File: src/rtl/vc_input_buffer_pkg.sv
// Shared definitions for the virtual-channel input buffer: flit type codes,
// one-hot output port codes, default widths and enable constants.
package vc_input_buffer_pkg;

  localparam int DATAW_DEF = 31;
  localparam int VCHW_DEF  = 0;
  localparam int PORTW_DEF = 4;

  typedef enum logic [1:0] {
    FLIT_BODY   = 2'b00,
    FLIT_HEAD   = 2'b01,
    FLIT_TAIL   = 2'b10,
    FLIT_SINGLE = 2'b11
  } flit_type_e;

  localparam logic [4:0] PORT_N     = 5'b00001;
  localparam logic [4:0] PORT_E     = 5'b00010;
  localparam logic [4:0] PORT_S     = 5'b00100;
  localparam logic [4:0] PORT_W     = 5'b01000;
  localparam logic [4:0] PORT_LOCAL = 5'b10000;

  localparam logic Enable  = 1'b1;
  localparam logic Enable_ = 1'b0;

  // A flit opens a packet if it is a head or a single-flit packet
  function automatic logic starts_packet(input logic [1:0] t);
    return (t == FLIT_HEAD) || (t == FLIT_SINGLE);
  endfunction

  function automatic logic ends_packet(input logic [1:0] t);
    return (t == FLIT_TAIL) || (t == FLIT_SINGLE);
  endfunction

endpackage

File: src/rtl/vc_fifo.sv
// Parametrised synchronous FIFO with a fall-through read port and a peek at
// the tag bits of the entry behind the head.
module vc_fifo #(
  parameter int W     = 32,
  parameter int DEPTH = 4,
  parameter int TAGW  = 2
) (
  input  logic                     clk,
  input  logic                     rst,
  input  logic                     push,
  input  logic                     pop,
  input  logic [W-1:0]             wdata,
  output logic [W-1:0]             rdata,
  output logic [TAGW-1:0]          next_tag,
  output logic                     full,
  output logic                     empty,
  output logic [$clog2(DEPTH):0]   count
);

  localparam int AW = $clog2(DEPTH);

  logic [W-1:0]  mem [DEPTH];
  logic [AW-1:0] wptr;
  logic [AW-1:0] rptr;
  logic [AW-1:0] rptr_nxt;
  logic          do_push;
  logic          do_pop;

  assign empty    = (count == '0);
  assign full     = (count == (AW+1)'(DEPTH));
  assign do_pop   = pop & ~empty;
  // A full FIFO still accepts a write when an entry leaves in the same cycle
  assign do_push  = push & (~full | do_pop);
  assign rptr_nxt = rptr + AW'(1);
  assign rdata    = mem[rptr];
  assign next_tag = mem[rptr_nxt][W-1:W-TAGW];

  always_ff @(posedge clk or posedge rst) begin
    if (rst) begin
      wptr  <= '0;
      rptr  <= '0;
      count <= '0;
    end else begin
      if (do_push) wptr <= wptr + AW'(1);
      if (do_pop)  rptr <= rptr_nxt;
      count <= count + (AW+1)'(do_push) - (AW+1)'(do_pop);
    end
  end

  always_ff @(posedge clk) begin
    if (do_push) mem[wptr] <= wdata;
  end

endmodule

File: src/rtl/vc_input_buffer.sv
// Per-VC router input stage: buffers flits, computes the XY output port for
// each packet and forwards flits downstream on grant, returning credits.
module vc_input_buffer
  import vc_input_buffer_pkg::*;
#(
  parameter int DATAW = DATAW_DEF,
  parameter int VCHW  = VCHW_DEF,
  parameter int PORTW = PORTW_DEF,
  parameter int DEPTH = 4,
  parameter int CW    = 2,
  parameter int MY_X  = 0,
  parameter int MY_Y  = 0,
  parameter int VC_ID = 0
) (
  input  logic             clk,
  input  logic             rst_,
  input  logic             ivalid,
  input  logic [DATAW:0]   idata,
  input  logic             gnt,
  output logic             ovalid,
  output logic [DATAW:0]   odata,
  output logic [VCHW:0]    ovch,
  output logic             req,
  output logic [PORTW:0]   port,
  output logic             credit,
  output logic             err
);

  localparam int CNTW = $clog2(DEPTH) + 1;
  localparam logic [CW-1:0] MYX = CW'(MY_X);
  localparam logic [CW-1:0] MYY = CW'(MY_Y);

  localparam logic [1:0] S_IDLE   = 2'd0;
  localparam logic [1:0] S_ROUTE  = 2'd1;
  localparam logic [1:0] S_ACTIVE = 2'd2;

  logic [1:0]      state;
  logic [1:0]      nstate;
  logic [DATAW:0]  head_flit;
  logic [1:0]      next_tag;
  logic            full;
  logic            empty;
  logic [CNTW-1:0] count;
  logic            pop;
  logic            pop_tail;
  logic            fwd;
  logic            stray;
  logic            drop;
  logic            count_gt1;
  logic            post_valid;
  logic [1:0]      post_type;
  logic [1:0]      head_type;
  logic [1:0]      in_type;
  logic [CW-1:0]   dst_x;
  logic [CW-1:0]   dst_y;

  vc_fifo #(.W(DATAW+1), .DEPTH(DEPTH), .TAGW(2)) u_fifo (
    .clk      (clk),
    .rst      (rst_),
    .push     (ivalid),
    .pop      (pop),
    .wdata    (idata),
    .rdata    (head_flit),
    .next_tag (next_tag),
    .full     (full),
    .empty    (empty),
    .count    (count)
  );

  // X first, then Y, else deliver locally
  function automatic logic [PORTW:0] route(input logic [CW-1:0] dx, input logic [CW-1:0] dy);
    if (dx > MYX)      return (PORTW+1)'(PORT_E);
    else if (dx < MYX) return (PORTW+1)'(PORT_W);
    else if (dy > MYY) return (PORTW+1)'(PORT_N);
    else if (dy < MYY) return (PORTW+1)'(PORT_S);
    else               return (PORTW+1)'(PORT_LOCAL);
  endfunction

  assign head_type = head_flit[DATAW:DATAW-1];
  assign in_type   = idata[DATAW:DATAW-1];
  assign dst_x     = head_flit[2*CW-1:CW];
  assign dst_y     = head_flit[CW-1:0];
  assign ovch      = (VCHW+1)'(VC_ID);
  assign req       = (state == S_ACTIVE) & ~empty;
  assign count_gt1 = (count > CNTW'(1));
  assign fwd       = pop & (state == S_ACTIVE);
  assign pop_tail  = fwd & ends_packet(head_type);
  assign stray     = pop & (state == S_IDLE);
  assign drop      = ivalid & full & ~pop;

  // Type of the flit sitting at the FIFO head after this edge; lets a queued
  // or arriving head enter ROUTE without an extra idle cycle
  always_comb begin
    post_valid = 1'b0;
    post_type  = FLIT_BODY;
    if (pop) begin
      post_valid = count_gt1 | ivalid;
      post_type  = count_gt1 ? next_tag : in_type;
    end else begin
      post_valid = ~empty | ivalid;
      post_type  = ~empty ? head_type : in_type;
    end
  end

  always_comb begin
    pop    = 1'b0;
    nstate = state;
    case (state)
      S_IDLE: begin
        pop = ~empty & ~starts_packet(head_type);
        if (post_valid && starts_packet(post_type)) nstate = S_ROUTE;
      end
      S_ROUTE: nstate = S_ACTIVE;
      S_ACTIVE: begin
        pop = gnt & req;
        if (pop_tail)
          nstate = (post_valid && starts_packet(post_type)) ? S_ROUTE : S_IDLE;
      end
      default: nstate = S_IDLE;
    endcase
  end

  always_ff @(posedge clk or posedge rst_) begin
    if (rst_) begin
      state  <= S_IDLE;
      port   <= '0;
      ovalid <= Enable_;
      odata  <= '0;
      credit <= Enable_;
      err    <= Enable_;
    end else begin
      state <= nstate;
      if (state == S_ROUTE) port <= route(dst_x, dst_y);
      else if (pop_tail)    port <= '0;
      ovalid <= fwd;
      odata  <= fwd ? head_flit : '0;
      credit <= pop;
      if (drop || stray) err <= Enable;
    end
  end

endmodule

File: config.mk
export PLATFORM = ihp-sg13g2
export DESIGN_NAME = vc_input_buffer
export DESIGN_NICKNAME = d
export VERILOG_FILES = /design/src/rtl/vc_input_buffer_pkg.sv /design/src/rtl/vc_fifo.sv /design/src/rtl/vc_input_buffer.sv
export SDC_FILE = /design/constraint.sdc
export NUM_CORES = 1
export LEC_CHECK = 0
export BUFFER_PORTS_ARGS = -buffer_cell sg13g2_buf_2
export CAP_MARGIN = 20
export CORE_MARGIN = 20
export CORE_UTILIZATION = 40
export DETAILED_ROUTE_END_ITERATION = 12
export PLACE_DENSITY = 0.6
export SLEW_MARGIN = 20
export SYNTH_ARGS = -nofsm -noshare
export SYNTH_HDL_FRONTEND = slang
export SYNTH_SLANG_ARGS = --single-unit
export TNS_END_PERCENT = 20
File: constraint.sdc
create_clock -name clk -period 3.2 [get_ports clk]
set_clock_uncertainty 0.2 [all_clocks]
set_input_delay 0.64 -clock clk [delete_from_list [all_inputs] [get_ports clk]]
set_output_delay 0.64 -clock clk [all_outputs]
set_load 0.02 [all_outputs]
File: ihp-sg13g2_excerpts/config.mk
# Excerpt of ihp-sg13g2/config.mk
# A value set with ?= is a default, which the design's own settings replace.
export DONT_USE_CELLS += \
sg13g2_lgcp_1 \
sg13g2_sighold \
sg13g2_slgcp_1 \
sg13g2_dfrbp_2
export MIN_ROUTING_LAYER    ?= Metal2
export MAX_ROUTING_LAYER    ?= Metal5
File: ihp-sg13g2_excerpts/tech.lef
# Excerpt of ihp-sg13g2/lef/sg13g2_tech.lef
LAYER Metal1
  TYPE ROUTING ;
  DIRECTION HORIZONTAL ;
  PITCH 0.42 ;
  WIDTH 0.16 ;
END Metal1
LAYER Metal2
  TYPE ROUTING ;
  DIRECTION VERTICAL ;
  PITCH 0.48 ;
  WIDTH 0.20 ;
END Metal2
LAYER Metal3
  TYPE ROUTING ;
  DIRECTION HORIZONTAL ;
  PITCH 0.42 ;
  WIDTH 0.20 ;
END Metal3
LAYER Metal4
  TYPE ROUTING ;
  DIRECTION VERTICAL ;
  PITCH 0.48 ;
  WIDTH 0.20 ;
END Metal4
LAYER Metal5
  TYPE ROUTING ;
  DIRECTION HORIZONTAL ;
  PITCH 0.42 ;
  WIDTH 0.20 ;
END Metal5
# Excerpt of ihp-sg13g2/lef/sg13g2_stdcell.lef
SITE CoreSite
  CLASS CORE ;
  SIZE 0.48 BY 3.78 ;
END CoreSite
File: ihp-sg13g2_excerpts/setRC.tcl
# Excerpt of ihp-sg13g2/setRC.tcl
# Resistance in kohm and capacitance in pF, per um of wire. Final timing uses extracted values instead.
set_layer_rc -layer Metal2 -resistance 2.53519E-03 -capacitance 1.69121E-04
set_layer_rc -layer Metal3 -resistance 1.54329E-03 -capacitance 1.82832E-04
set_layer_rc -layer Metal4 -resistance 6.31424E-04 -capacitance 1.66454E-04
set_layer_rc -layer Metal5 -resistance 6.84051E-04 -capacitance 8.57431E-05
set_wire_rc -signal -resistance 2.07259E-03 -capacitance 1.73072E-04
set_wire_rc -clock -resistance 2.48603E-03 -capacitance 1.44812E-04
File: ihp-sg13g2_excerpts/cells.lib
/* An excerpt, not the whole library; the values are those that the flow read. Cells: for some kinds
   of gate, the type with the most instances after synthesis (run 1). It also covers part of the
   worst setup path after synthesis (run 1). Some of that path's arcs have their delay table, with
   only the index points near the path's slews and loads. The other tables are samples, cut to their
   first index points. Other cells, attributes and tables are omitted. */
/* ihp-sg13g2/lib/sg13g2_stdcell_typ_1p20V_25C.lib */
library (sg13g2_stdcell_typ_1p20V_25C) {
  delay_model : table_lookup;
  capacitive_load_unit (1,pf);
  leakage_power_unit : "1pW";
  time_unit : "1ns";
  voltage_unit : "1V";
  nom_temperature : 25;
  nom_voltage : 1.2;
  operating_conditions (sg13g2_stdcell_typ_1p20V_25C) {
    process : 1;
    temperature : 25;
    voltage : 1.2;
  }
  power_lut_template (POWER_7x7ds1) {
    variable_1 : input_transition_time;
    variable_2 : total_output_net_capacitance;
  }
  lu_table_template (TIMING_DELAY_7x7ds1) {
    variable_1 : input_net_transition;
    variable_2 : total_output_net_capacitance;
  }
  power_lut_template (passive_POWER_7x1ds1) {
    variable_1 : input_transition_time;
  }
  cell (sg13g2_and2_1) {
    area : 9.072;
    cell_leakage_power : 137.61;
    pin (X) {
      direction : "output";
      function : "(A*B)";
      max_capacitance : 0.3;
      timing () {
        related_pin : "A";
        timing_sense : positive_unate;
        timing_type : combinational;
        cell_rise (TIMING_DELAY_7x7ds1) {
          index_1 ("0.0186, 0.0966, 0.174");
          index_2 ("0.001, 0.0234, 0.039");
          values ( \
            "0.0662975, 0.135082, 0.178785", \
            "0.0984872, 0.168245, 0.211872", \
            "0.119611, 0.190195, 0.234048" \
          );
        }
      }
    }
    pin (A) {
      direction : "input";
      capacitance : 0.00254256;
    }
    pin (B) {
      direction : "input";
      capacitance : 0.00253612;
    }
  }
  cell (sg13g2_buf_1) {
    area : 7.2576;
    pin (X) {
      direction : "output";
      function : "A";
      max_capacitance : 0.3;
      timing () {
        related_pin : "A";
        timing_sense : positive_unate;
        timing_type : combinational;
        cell_fall (TIMING_DELAY_7x7ds1) {
          index_1 ("0.0186, 0.0966, 0.174");
          index_2 ("0.001, 0.0234");
          values ( \
            "0.0526983, 0.107891", \
            "0.0854813, 0.142136", \
            "0.105421, 0.163464" \
          );
        }
      }
    }
    pin (A) {
      direction : "input";
      capacitance : 0.00226339;
    }
  }
  cell (sg13g2_buf_8) {
    area : 23.5872;
    cell_leakage_power : 692.69;
    pin (X) {
      direction : "output";
      function : "A";
      max_capacitance : 2.4;
    }
    pin (A) {
      direction : "input";
      capacitance : 0.00856578;
    }
  }
  cell (sg13g2_dfrbpq_1) {
    area : 48.9888;
    cell_leakage_power : 510.516;
    pin (Q) {
      direction : "output";
      function : "IQ";
      max_capacitance : 0.3;
    }
    pin (CLK) {
      direction : "input";
      capacitance : 0.00276968;
      internal_power () {
        rise_power (passive_POWER_7x1ds1) {
          index_1 ("0.0186, 0.0966");
          values ( \
            "0.0110468, 0.0106605" \
          );
        }
      }
    }
    pin (D) {
      direction : "input";
      capacitance : 0.00141962;
    }
    pin (RESET_B) {
      direction : "input";
      capacitance : 0.00508666;
    }
    ff (IQ,IQN) {
      clear : "RESET_B'";
      clocked_on : "CLK";
      next_state : "D";
    }
  }
  cell (sg13g2_inv_1) {
    area : 5.4432;
    pin (Y) {
      direction : "output";
      function : "!(A)";
      max_capacitance : 0.3;
      timing () {
        related_pin : "A";
        timing_sense : negative_unate;
        timing_type : combinational;
        cell_rise (TIMING_DELAY_7x7ds1) {
          index_1 ("0.0186, 0.0966");
          index_2 ("0.001, 0.0234");
          values ( \
            "0.0205647, 0.0848969", \
            "0.0398334, 0.127379" \
          );
        }
      }
    }
    pin (A) {
      direction : "input";
      capacitance : 0.00286745;
    }
  }
  cell (sg13g2_mux2_1) {
    area : 18.144;
    cell_leakage_power : 246.339;
    pin (X) {
      direction : "output";
      function : "(!S*A0)+(S*A1)";
      max_capacitance : 0.3;
      internal_power () {
        related_pin : "S";
        rise_power (POWER_7x7ds1) {
          index_1 ("0.0186, 0.0966, 0.174");
          index_2 ("0.001, 0.0234");
          values ( \
            "0.00907677, 0.00945737", \
            "0.00898543, 0.00934673", \
            "0.00895423, 0.00924473" \
          );
        }
      }
    }
    pin (A0) {
      direction : "input";
      capacitance : 0.00278055;
    }
    pin (A1) {
      direction : "input";
      capacitance : 0.00288461;
    }
    pin (S) {
      direction : "input";
      capacitance : 0.00505031;
    }
  }
  cell (sg13g2_nand3b_1) {
    area : 12.7008;
    pin (Y) {
      direction : "output";
      function : "!(!A_N*B*C)";
      max_capacitance : 0.3;
      timing () {
        related_pin : "C";
        timing_sense : negative_unate;
        timing_type : combinational;
        cell_fall (TIMING_DELAY_7x7ds1) {
          index_1 ("0.0186, 0.0966");
          index_2 ("0.001, 0.0234");
          values ( \
            "0.0602347, 0.196311", \
            "0.0852217, 0.226951" \
          );
        }
      }
    }
    pin (A_N) {
      direction : "input";
      capacitance : 0.00222256;
    }
    pin (B) {
      direction : "input";
      capacitance : 0.00297309;
    }
    pin (C) {
      direction : "input";
      capacitance : 0.00298984;
    }
  }
  cell (sg13g2_o21ai_1) {
    area : 9.072;
    cell_leakage_power : 126.64;
    pin (Y) {
      direction : "output";
      function : "!((A1+A2)*B1)";
      max_capacitance : 0.3;
    }
    pin (A1) {
      direction : "input";
      capacitance : 0.00337155;
    }
    pin (A2) {
      direction : "input";
      capacitance : 0.0033406;
    }
    pin (B1) {
      direction : "input";
      capacitance : 0.00320963;
    }
  }
}
======== Word-level counts from Yosys, hierarchy flattened ========
Memory sizes are Yosys's and may differ from the RTL's.
Cells that the tools add are included.
cells by class
  add/subtract/negate cells ............... 4
  multiply operators ...................... 0
  div/mod/pow operators ................... 0
  $lt $le $gt $ge ......................... 3
  eq/ne operators ......................... 10
  shift operators ......................... 0
  muxes and demuxes ....................... 16
  bitwise operators ....................... 17
  reduce and logical (&&, ||, !) cells .... 9
operators with widths
  operator                                                                 count
  32-bit 2-to-1 mux                                                        1
  5-bit 2-to-1 mux                                                         4
  1-bit AND                                                                10
  2-bit 2-to-1 mux                                                         5
  2-bit equality test, second input constant                               4
  2-bit by 1-bit equality test with 1-bit output, second input constant    3
  2-bit one-hot mux with 3 select lines                                    1
  2-bit by 1-bit adder with 2-bit output, second input constant            2
  2-bit by 1-bit > comparator with 1-bit output, second input constant     2
  1-bit logical OR                                                         4
  1-bit 2-to-1 mux                                                         4
  1-bit inverter                                                           4
  3-bit by 1-bit adder with 3-bit output                                   1
  3-bit equality test, second input constant                               1
  3-bit by 1-bit > comparator with 1-bit output, second input constant     1
  3-bit logical NOT                                                        1
  1-bit bitwise OR                                                         3
  3-bit by 1-bit subtractor with 3-bit output                              1
  2-bit logical NOT                                                        1
  2-bit by 1-bit inequality test with 1-bit output, second input constant  1
  2-bit inequality test, second input constant                             1
  1-bit one-hot mux with 2 select lines                                    1
  2-bit AND reduction                                                      1
  2-bit nonzero test                                                       1
  1-bit logical AND                                                        1
word-level totals
  flip-flop bits (word level) ............. 49
  latch bits .............................. 0
  bits in writable memories ............... 128
  ROM bits ................................ 0
  output and inout port bits .............. 42
  logic and storage cells ................. 69
  memories ................................ 1
memory list
  memory      words  bits a word  rd ports  clocked after Yosys merged registers in  write ports  line           RTL
  u_fifo.mem  4      32           2         0                                        1            vc_fifo.sv:22  logic [W-1:0] mem [DEPTH];

======== Logic depth before layout (Yosys ltp) ========
Gate-level depths: netlist (run 1).
An unclocked memory read counts as a cell.
  word-level depth ........................ 13
  mapped depth ............................ 8
  depth with buffers taken out ............ 5

======== Modules after synthesis ========
Synthesis (run 1) repeated with hierarchy kept, for this count alone.
unflattened totals
  cell total of the unflattened synthesis .. 482
  area, all modules ....................... 14234.0 sq um
by module, submodules not included
  module           instances  cells an instance  area an instance (sq um)  seq. area each (sq um)
  vc_fifo          1          367                11508.7                   6613.5
  vc_input_buffer  1          115                2725.2                    1959.6

======== Least setup slack after synthesis (run 1) ========
No wires, ideal clock.
  kind .................................... input-to-reg
  start point ............................. in gnt
  end point ............................... reg odata[10]
  library setup time ...................... 0.117 ns
  arrival time ............................ 1.364 ns
  path slack .............................. 1.519 ns
  stages .................................. 7
  path buffers ............................ 3
  cell sequence ........................... nand3b_1 nand2b_1 buf_1 inv_1 buf_2 buf_1 and2_1
between the ends
  word-level cells in the longest chain between the ends .. 4
ends and longest elaborated chain
  what                                   line                    RTL
  from (decl)                            vc_input_buffer.sv:19   input logic gnt,
  1-bit AND                              vc_input_buffer.sv:115  pop = gnt & req;
  1-bit one-hot mux with 2 select lines  vc_input_buffer.sv:108  case (state)
  1-bit AND                              vc_input_buffer.sv:86   assign fwd = pop & (state == S_ACTIVE);
  32-bit 2-to-1 mux                      vc_input_buffer.sv:136  odata <= fwd ? head_flit : '0;
  to (signal assigned)                   vc_input_buffer.sv:136
  to (decl)                              vc_input_buffer.sv:21   output logic [DATAW:0] odata,
No other way between the ends.
A chain may end at the register's enable or synchronous reset.

======== Worst setup path after layout (run 1) ========
  start point ............................. reg u_fifo.rptr[1]
  end point ............................... reg odata[14]
between the ends
  word-level cells in the longest chain between the ends .. 8
  elaborated cells between the ends (all ways) .. 9
  those cells by class .................... 2 x eq/ne; 2 x mux; 3 x bitwise; 1 x reduce/logical; 1 x memory
ends and longest elaborated chain
  what                                                                                          line                       RTL
  from (decl)                                                                                   vc_fifo.sv:24              logic [AW-1:0] rptr;
  from (signal assigned)                                                                        vc_fifo.sv:45              if (do_pop) rptr <= rptr_nxt;
  memory read 4 x 32 bit *                                                                      n/a
  2-bit by 1-bit equality test with 1-bit output / 2-bit equality test (equally long branches)  vc_input_buffer_pkg.sv:27  return (t == FLIT_HEAD) || (t == FLIT_SINGLE);
  1-bit logical OR                                                                              vc_input_buffer_pkg.sv:27
  1-bit inverter                                                                                vc_input_buffer.sv:110     pop = ~empty & ~starts_packet(head_type);
  1-bit AND                                                                                     vc_input_buffer.sv:110
  1-bit one-hot mux with 2 select lines                                                         vc_input_buffer.sv:108
  1-bit AND                                                                                     vc_input_buffer.sv:86
  32-bit 2-to-1 mux *                                                                           vc_input_buffer.sv:136
Every way passes the cells marked *; elsewhere a longest branch is shown, timed or not.

======== Cells and area after synthesis (run 1), for the excerpt's cell types ========
instances and area
  library cell                   count  area (sq um)
  dfrbpq_1                       175    8573.0
  mux2_1                         130    2358.7
  and2_1                         34     308.4
  buf_8                          12     283.0
  o21ai_1                        12     108.9
  buf_1                          12     87.1
  inv_1                          6      32.7
  nand3b_1                       2      25.4
  types not in the excerpt (27)  105    2048.4
  total                          488    13825.7

======== Slew, load and delay along the worst setup path after synthesis (run 1) ========
No wires, ideal clock.
start of the path
  kind .................................... input-to-reg
  input arrival ........................... 0.6400 ns
arcs
  library cell  timing arc  edge in and out  input transition (ns)  load capacitance (pF)  arc delay (ns)  arrival at the output (ns)
  nand3b_1      C->Y        rise->fall       0.0000                 0.0100                 0.1085          0.7485
  nand2b_1      A_N->Y      fall->fall       0.1122                 0.0022                 0.1042          0.8527
  buf_1         A->X        fall->fall       0.0317                 0.0203                 0.1060          0.9587
  inv_1         A->Y        fall->rise       0.0709                 0.0052                 0.0484          1.0072
  buf_2         A->X        rise->rise       0.0395                 0.0291                 0.1094          1.1165
  buf_1         A->X        rise->rise       0.0702                 0.0254                 0.1434          1.2599
  and2_1        A->X        rise->rise       0.1121                 0.0014                 0.1040          1.3639
at the end point
  arrival time ............................ 1.3639 ns
  required time ........................... 2.8832 ns
  path slack .............................. 1.5192 ns

==> flow_summary.toml, run 1 <==
[synth]
muxShareOfSynthArea = 0.262
netlist_area_sq_um = 13800
synth-compound-area-share = 0.0156
synthSimpleGateAreaFrac = 0.0533
synth-seq-cells = 175
synth-seq-area-share = 0.620
synth_cell_types = 35
synth_comb_area_leader = "multiplexers"
synthXorXnorAreaFrac = 0.00525
ys_warn_count = 1
syn_inst = 488
postSynthAreaPerCell_sq_um = 28.3
synth_flop_cell = "dfrbpq_1"

[cts]
cts_buffers = 49
clock_path_buffers = 3
clk_pin_slew_ns = 0.03
cts_tree = "done"
hold_buffers = 0
clk_latency_ns = 0.37
cts_resized = 0
htreeDepth = 5
post-cts-setup-buffers = 0
clkSinkCount = 175
root_buffer = "buf_8"

[global_route]
grt_usage = 0.0606
grt_pass1_wl_um = 35200
grt_max_degree = 17
antenna_found_initial = 0
grt_pass1_vias = 4950
grt.overflow.total = 0

[final_layout]
drive_above_1_share = 0.169
instances_no_fill = 763
diodes = 0
area_growth_pct = 21.5
fillCellCount = 1794
multi_input_area_sq_um = 4640
fin_nets = 786
utilization = 0.500
seq_area_sq_um = 8570

[floorplanning]
rows = 48
taps = 0
dieArea_sq_um = 51000
coreArea_sq_um = 33600
die_y_um = 226
pin_count = 78
start_util = 0.411
fp.dieW_um = 226

[status]
status = "complete, but fails checks"
failed_checks = "max-fanout violations"

[min_path]
min_path_type = "flip-flop to flip-flop"

[timing]
period_minus_slack_ns = 2.23
fmax_mhz = 449
finalSetupViolCount = 0
rsz0062_at_grt = "no"
drv_fanout = 1
layout_worst_path_cycle_share = 0.696
relSlewSlack = 0.809
finalHoldViolCount = 0
finalSetupTns_ns = 0
drv_slew = 0
tightest_slew_ns = 0.479

[place]
io_buffers = 74
dp_cells = 699
gp_congestion = 0.501
hpwl_um = 16700

[routing]
route.metal3.wl_um = 10900
wirelength_um = 22800
dr.pass1.iters = 4
wl_per_cell_um = 29.9
initialDrtViolationCount = 118
vias = 4325
route.metal4.wl_um = 139
drcViolationCount = 0
via_per_inst = 5.67
metal2Wirelength_um = 11800
ant_nets = 0

[job]
max_cap_violations = 0

[worst_setup_path]
worstSetupPathType = "flip-flop to flip-flop"
cp-end-kind = "flip-flop"
cp_max_fo = 8
startpoint_type = "flip-flop"
cp_data_arrival_time_ns = 2.28
crit_required_ns = 3.25

[power]
irDropWorstVdd_mv = 4.97
power_density_nw_per_um2 = 540
leakagePower_nw = 1180
layer usage:
layer / share of wire / GRT usage
Metal3: 0.48 / 0.105
Metal2: 0.52 / 0.141
Metal4: 0.0061 / 0.000429
Metal5: 0 / 0
cell type report:
cell class / count / area share
tie cells: 131 / 0.0566
clock inverters: 15 / 0.00486
flip-flops and latches: 175 / 0.510
inverters: 6 / 0.00194
repair buffers: 121 / 0.0606
multi-input cells: 266 / 0.276
clock buffers: 49 / 0.0895
layout by cell type (no fill, tap or decap):
cell,instances
dfrbpq_1,175
mux2_1,130
tiehi,128
buf_2,77
buf_1,44
and2_1,34
mux4_1,33
buf_8,33
inv_1,21
buf_16,16
o21ai_1,12
nor2_1,6
nor3_1,5
nand2_1,5
xnor2_1,4
nand2b_1,4
nand3_1,3
or3_1,3
nor2b_1,3
a21oi_1,3
nand4_1,3
tielo,3
nor3_2,2
or2_1,2
nand3b_1,2
a221oi_1,2
a21o_1,2
and3_1,2
and4_1,1
xor2_1,1
a22oi_1,1
or4_1,1
nor4_1,1
a21oi_2,1
stage by stage:
| stage | total power [W] | hold slack [ns] | area, sq um | setup slack, ns |
|---|---|---|---|---|
| CTS | 0.00916 | 0.108 | 16800 | 0.941 |
| global route | 0.00948 | 0.120 | 16800 | 0.852 |
| global placement | 0.00687 | 0.0964 | 15200 | 0.890 |
| finish | 0.00907 | 0.110 | 16800 | 0.972 |
| floorplan | 0.00646 | 0.0920 | 14800 | 1.33 |
| detailed placement | 0.00692 | 0.0992 | 15200 | 0.842 |
registers in the layout (all words and copies together) (netlist names):
| register | count |
|---|---|
| state | 2 |
| ovalid | 1 |
| u_fifo.mem | 128 |
| odata | 32 |
| u_fifo.count | 3 |
| u_fifo.rptr | 2 |
| port | 3 |
| u_fifo.wptr | 2 |
| err | 1 |
| credit | 1 |
cells in the mapped netlist (5+ instances only):
cell,count,area [sq um]
dfrbpq_1,175,8570
nor2_1,6,43.5
nand2_1,5,36.3
nor3_1,5,45.4
and2_1,34,308
buf_8,12,283
buf_1,12,87.1
inv_1,6,32.7
mux2_1,130,2360
buf_2,10,90.7
o21ai_1,12,109
mux4_1,33,1260
worst max-delay path, cell delays in order (launching register included):
cell and delay, ns:
dfrbpq_1 0.30, buf_1 0.34, buf_1 0.40, buf_1 0.45, mux4_1 0.34, and2_1 0.08
cells by family after synthesis:
group,Yosys count
buf+inv,45
simple gates,77
other cells,2
xor+xnor,5
compound gates,21
flops,175
mux,163
where the power goes:
part / internal [W] / switching, W / total [W]
Clock: 0.00150 / 0.000710 / 0.00221
Sequential: 0.00434 / 0.000346 / 0.00469
Combinational: 0.00132 / 0.000864 / 0.00218
worst paths after layout:
kind,from,to,slack [ns],cells after the start
max reg2reg,u_fifo.rptr[1]$_DFFE_PP0P_,odata[14]$_DFF_PP0_,0.97,5
min in group asynchronous,rst_,odata[15]$_DFF_PP0_,0.59,2
min,port[4]$_DFFE_PP0P_,port[4]$_DFFE_PP0P_,0.11,1
min reg2reg,port[4]$_DFFE_PP0P_,port[4]$_DFFE_PP0P_,0.11,1
max,u_fifo.rptr[1]$_DFFE_PP0P_,odata[14]$_DFF_PP0_,0.97,5
max in group asynchronous,rst_,odata[28]$_DFF_PP0_,1.71,4
No activity file was read; power rests on OpenSTA's default activity.
==> run 2, diff against run 1 <==
Clock period 3.2 ns to 2.3 ns, I/O delays scaled along.
==> flow_summary.toml, run 2 (same netlist as run 1, synthesis figures left out) <==
[floorplanning]
pin_count = 78
fp.dieW_um = 226
start_util = 0.411
coreArea_sq_um = 33600
rows = 48
die_y_um = 226
dieArea_sq_um = 51000
taps = 0

[final_layout]
final_common_cell = "dfrbpq_1"
fillCellCount = 1835
fin_nets = 790
utilization = 0.501
area_growth_pct = 21.9
layout_common_cells = "dfrbpq_1 (175), mux2_1 (130), tiehi (128)"
top_regs = "u_fifo.mem x128, odata x32"
largest_register_ffs = 128
diodes = 0
drive_above_1_share = 0.176
top_register = "u_fifo.mem"

[worst_setup_path]
cp_slowest_cell = "mux4_1"
startpoint_type = "flip-flop"
cp_max_fo = 8
crit_required_ns = 2.35
rr_endpoint = "u_fifo.mem[3][29]$_DFFE_PP_"
cp_data_arrival_time_ns = 2.03
regToRegStartpoint = "u_fifo.rptr[0]$_DFFE_PP0P_"
worstSetupPathType = "flip-flop to flip-flop"
cpPeakStageDelay_ns = 0.35
cp_top_family = "multiplexers"
rr_worst_depth = 6
worstPathCellList = "mux4_1 -> or3_1 -> a21oi_2 -> buf_4 -> buf_2 -> mux2_1"
timing.critical_path.buf_inv = 2
r2r_slack_ns = 0.32
cp-end-kind = "flip-flop"

[cts]
clk_pin_slew_ns = 0.03
clkSinkCount = 175
cts_resized = 0
clock_path_buffers = 3
hold_buffers = 0
cts_tree = "done"
clk_latency_ns = 0.37
cts_buffers = 49
root_buffer = "buf_8"
htreeDepth = 5
post-cts-setup-buffers = 0

[status]
failed_checks = "max-fanout violations"
status = "complete, but fails checks"

[place]
hpwl_um = 16900
gp_congestion = 0.501
io_buffers = 74

[timing]
tightest_slew_ns = 0.485
finalSetupTns_ns = 0
fmax_mhz = 505
layout_worst_path_cycle_share = 0.860
finalSetupViolCount = 0
rsz0062_at_grt = "no"
drv_slew = 0
relSlewSlack = 0.807
finalHoldViolCount = 0
period_minus_slack_ns = 1.98
drv_fanout = 1

[global_route]
grt_usage = 0.0625
antenna_found_initial = 0
grt_max_degree = 17
grt.overflow.total = 0
grt_pass1_vias = 4918
grt_pass1_wl_um = 35900

[routing]
wl_per_cell_um = 30.5
dr.pass1.iters = 4
vias = 4328
ant_nets = 0
initialDrtViolationCount = 179
wirelength_um = 23400
via_per_inst = 5.64
drcViolationCount = 0

[power]
power_density_nw_per_um2 = 751
irDropWorstVdd_mv = 12.2
leakagePower_nw = 1170

[min_path]
hold_start = "idata[20]"
min_path_type = "primary input to flip-flop"
min_path_cells = 2
min_to = "u_fifo.mem[2][20]$_DFFE_PP_"

[job]
max_cap_violations = 0
run 2: how the worst max path moves through the flow:
stage                                from                           to  slack, ns  cells after the start
2_1_floorplan                        rst_             credit$_DFF_PP0_       0.61                      1
3_3_place_gp   u_fifo.rptr[0]$_DFFE_PP0P_   u_fifo.mem[3][6]$_DFFE_PP_       0.29                      5
3_5_place_dp                          gnt          odata[13]$_DFF_PP0_       0.26                      7
4_1_cts        u_fifo.rptr[0]$_DFFE_PP0P_   u_fifo.mem[3][4]$_DFFE_PP_       0.28                      5
5_1_grt        u_fifo.rptr[0]$_DFFE_PP0P_   u_fifo.mem[3][4]$_DFFE_PP_       0.22                      5
6_report       u_fifo.rptr[0]$_DFFE_PP0P_  u_fifo.mem[3][29]$_DFFE_PP_       0.32                      6
run 2: area by class of cell:
type,count,area (sq um),share of cell area
multi-input cells,266,4640,0.275
clock buffers,49,1500,0.0893
repair buffers,125,1060,0.0631
tie cells,131,951,0.0564
inverters,6,32.7,0.00194
clock inverters,15,81.6,0.00485
flip-flops and latches,175,8570,0.509
run 2: layer usage:
metal / part of all wire / wire length, um / GRT usage
Metal2: 0.54 / 12600 / 0.155
Metal5: 0 / 0 / 0
Metal3: 0.45 / 10600 / 0.101
Metal4: 0.0088 / 206 / 0
run 2: power breakdown:
| part | internal (W) | switching, W |
|---|---|---|
| combinational | 0.00185 | 0.00121 |
| sequential | 0.00604 | 0.000475 |
| clock | 0.00208 | 0.000986 |
| total | 0.00997 | 0.00268 |
run 2: through the flow:
stage / std cells / hold WS (ns) / area, sq um / setup slack, ns / total power, W
final: 767 / 0.103 / 16800 / 0.321 / 0.0126
after global placement: 703 / 0.0963 / 15300 / 0.294 / 0.00960
after floorplan: 617 / 0.0920 / 14800 / 0.611 / 0.00899
after detailed placement: 703 / 0.0994 / 15300 / 0.264 / 0.00965
after CTS: 767 / 0.0787 / 16800 / 0.279 / 0.0128
after global routing: 767 / 0.0667 / 16800 / 0.216 / 0.0132
==> run 3, diff against run 2 <==
Settings changed: CTS_BUF_LIST from default to sg13g2_buf_8.
==> flow_summary.toml, run 3 (same netlist as run 1, synthesis figures left out) <==
[global_route]
antenna_found_initial = 0
grt_usage = 0.0622
grt_max_degree = 17
grt.overflow.total = 0
grt_pass1_vias = 4928
grt_pass1_wl_um = 35800

[timing]
relSlewSlack = 0.807
layout_worst_path_cycle_share = 0.859
worst_slack_ns = 0.324
finalHoldViolCount = 0
tightest_slew_ns = 0.483
drv_fanout = 1
period_minus_slack_ns = 1.98
finalSetupTns_ns = 0
rsz0062_at_grt = "no"
drv_slew = 0
finalSetupViolCount = 0
fmax_mhz = 506

[status]
status = "complete, but fails checks"
failed_checks = "max-fanout violations"

[power]
power_density_nw_per_um2 = 731
leakagePower_nw = 1170
irDropWorstVdd_mv = 12.3

[floorplanning]
start_util = 0.411
dieArea_sq_um = 51000
rows = 48
taps = 0
coreArea_sq_um = 33600
die_y_um = 226
pin_count = 78
fp.dieW_um = 226

[final_layout]
diodes = 0
instances_no_fill = 767
top_regs = "u_fifo.mem x128, odata x32"
drive_above_1_share = 0.176
fin_nets = 790
largest_register_ffs = 128
top_register = "u_fifo.mem"
fin_area_sq_um = 16500
layout_common_cells = "dfrbpq_1 (175), mux2_1 (130), tiehi (128)"
final_common_cell = "dfrbpq_1"
area_growth_pct = 19.3

[routing]
vias = 4329
ant_nets = 0
via_per_inst = 5.64
route.metal3.wl_um = 10600
wirelength_um = 23300
wl_per_cell_um = 30.4
dr.pass1.iters = 4
route.metal4.wl_um = 82
drcViolationCount = 0
metal2Wirelength_um = 12700
initialDrtViolationCount = 152

[cts]
hold_buffers = 0
htreeDepth = 5
clkSinkCount = 175
cts_tree = "done"
root_buffer = "buf_8"
cts_resized = 0
post-cts-setup-buffers = 0
cts_buffers = 49
clk_latency_ns = 0.31
clock_path_buffers = 3
clk_pin_slew_ns = 0.03

[min_path]
min_path_type = "flip-flop to flip-flop"
min_path_cells = 2

[place]
postPlaceCellArea_sq_um = 15300
io_buffers = 74
place_ws_ns = 0.264
dp_cells = 703
gp_congestion = 0.501
hpwl_um = 16900

[worst_setup_path]
cp_data_arrival_time_ns = 1.96
worstSetupPathType = "flip-flop to flip-flop"
startpoint_type = "flip-flop"
crit_required_ns = 2.28
rr_worst_depth = 6
cp-end-kind = "flip-flop"
cp_max_fo = 8

[job]
max_cap_violations = 0
-- run 3: cell type report --
class,instances,area (sq um)
Sequential cell,175,8570
Inverter,6,32.7
Timing Repair Buffer,125,1060
Clock buffer,49,1160
Tie cell,131,951
Fill cell,1869,17100
Clock inverter,15,81.6
Multi-Input combinational cell,266,4640
-- run 3: critical path: stages (launching register included) --
cell,delay [ns]
dfrbpq_1,0.30
mux4_1,0.35
or3_1,0.19
a21oi_2,0.28
buf_4,0.25
buf_2,0.12
mux2_1,0.16
-- run 3: metal layers --
layer / GRT usage / share of wire / vias up
Metal1: - / - / 2343
Metal2: 0.153 / 0.54 / 1966
Metal3: 0.102 / 0.45 / 20
Metal4: 0 / 0.0035 / 0
Metal5: 0 / 0 / -
-- run 3: worst paths after layout --
check	start	slack, ns	to
max in group asynchronous	rst_	1.14	odata[12]$_DFF_PP0_
worst max register to register	u_fifo.rptr[0]$_DFFE_PP0P_	0.32	u_fifo.mem[3][29]$_DFFE_PP_
worst min-delay path	port[1]$_DFFE_PP0P_	0.10	port[1]$_DFFE_PP0P_
worst max-delay path	u_fifo.rptr[0]$_DFFE_PP0P_	0.32	u_fifo.mem[3][29]$_DFFE_PP_
min in group asynchronous	rst_	0.42	odata[21]$_DFF_PP0_
worst min register to register	port[1]$_DFFE_PP0P_	0.10	port[1]$_DFFE_PP0P_
-- run 3: per-stage QoR --
step	total power [W]	hold slack (ns)	utilization
after floorplan	0.00899	0.0920	-
after global placement	0.00960	0.0963	0.454
after detailed placement	0.00965	0.0994	0.454
after CTS	0.0122	0.107	0.491
after global routing	0.0126	0.116	0.491
final	0.0121	0.104	0.491
-- run 3: report_power, final --
part | internal, W | switching (W) | total, W
combinational | 0.00185 | 0.00121 | 0.00306
clock | 0.00158 | 0.000898 | 0.00248
sequential | 0.00604 | 0.000476 | 0.00652
total | 0.00946 | 0.00259 | 0.0121
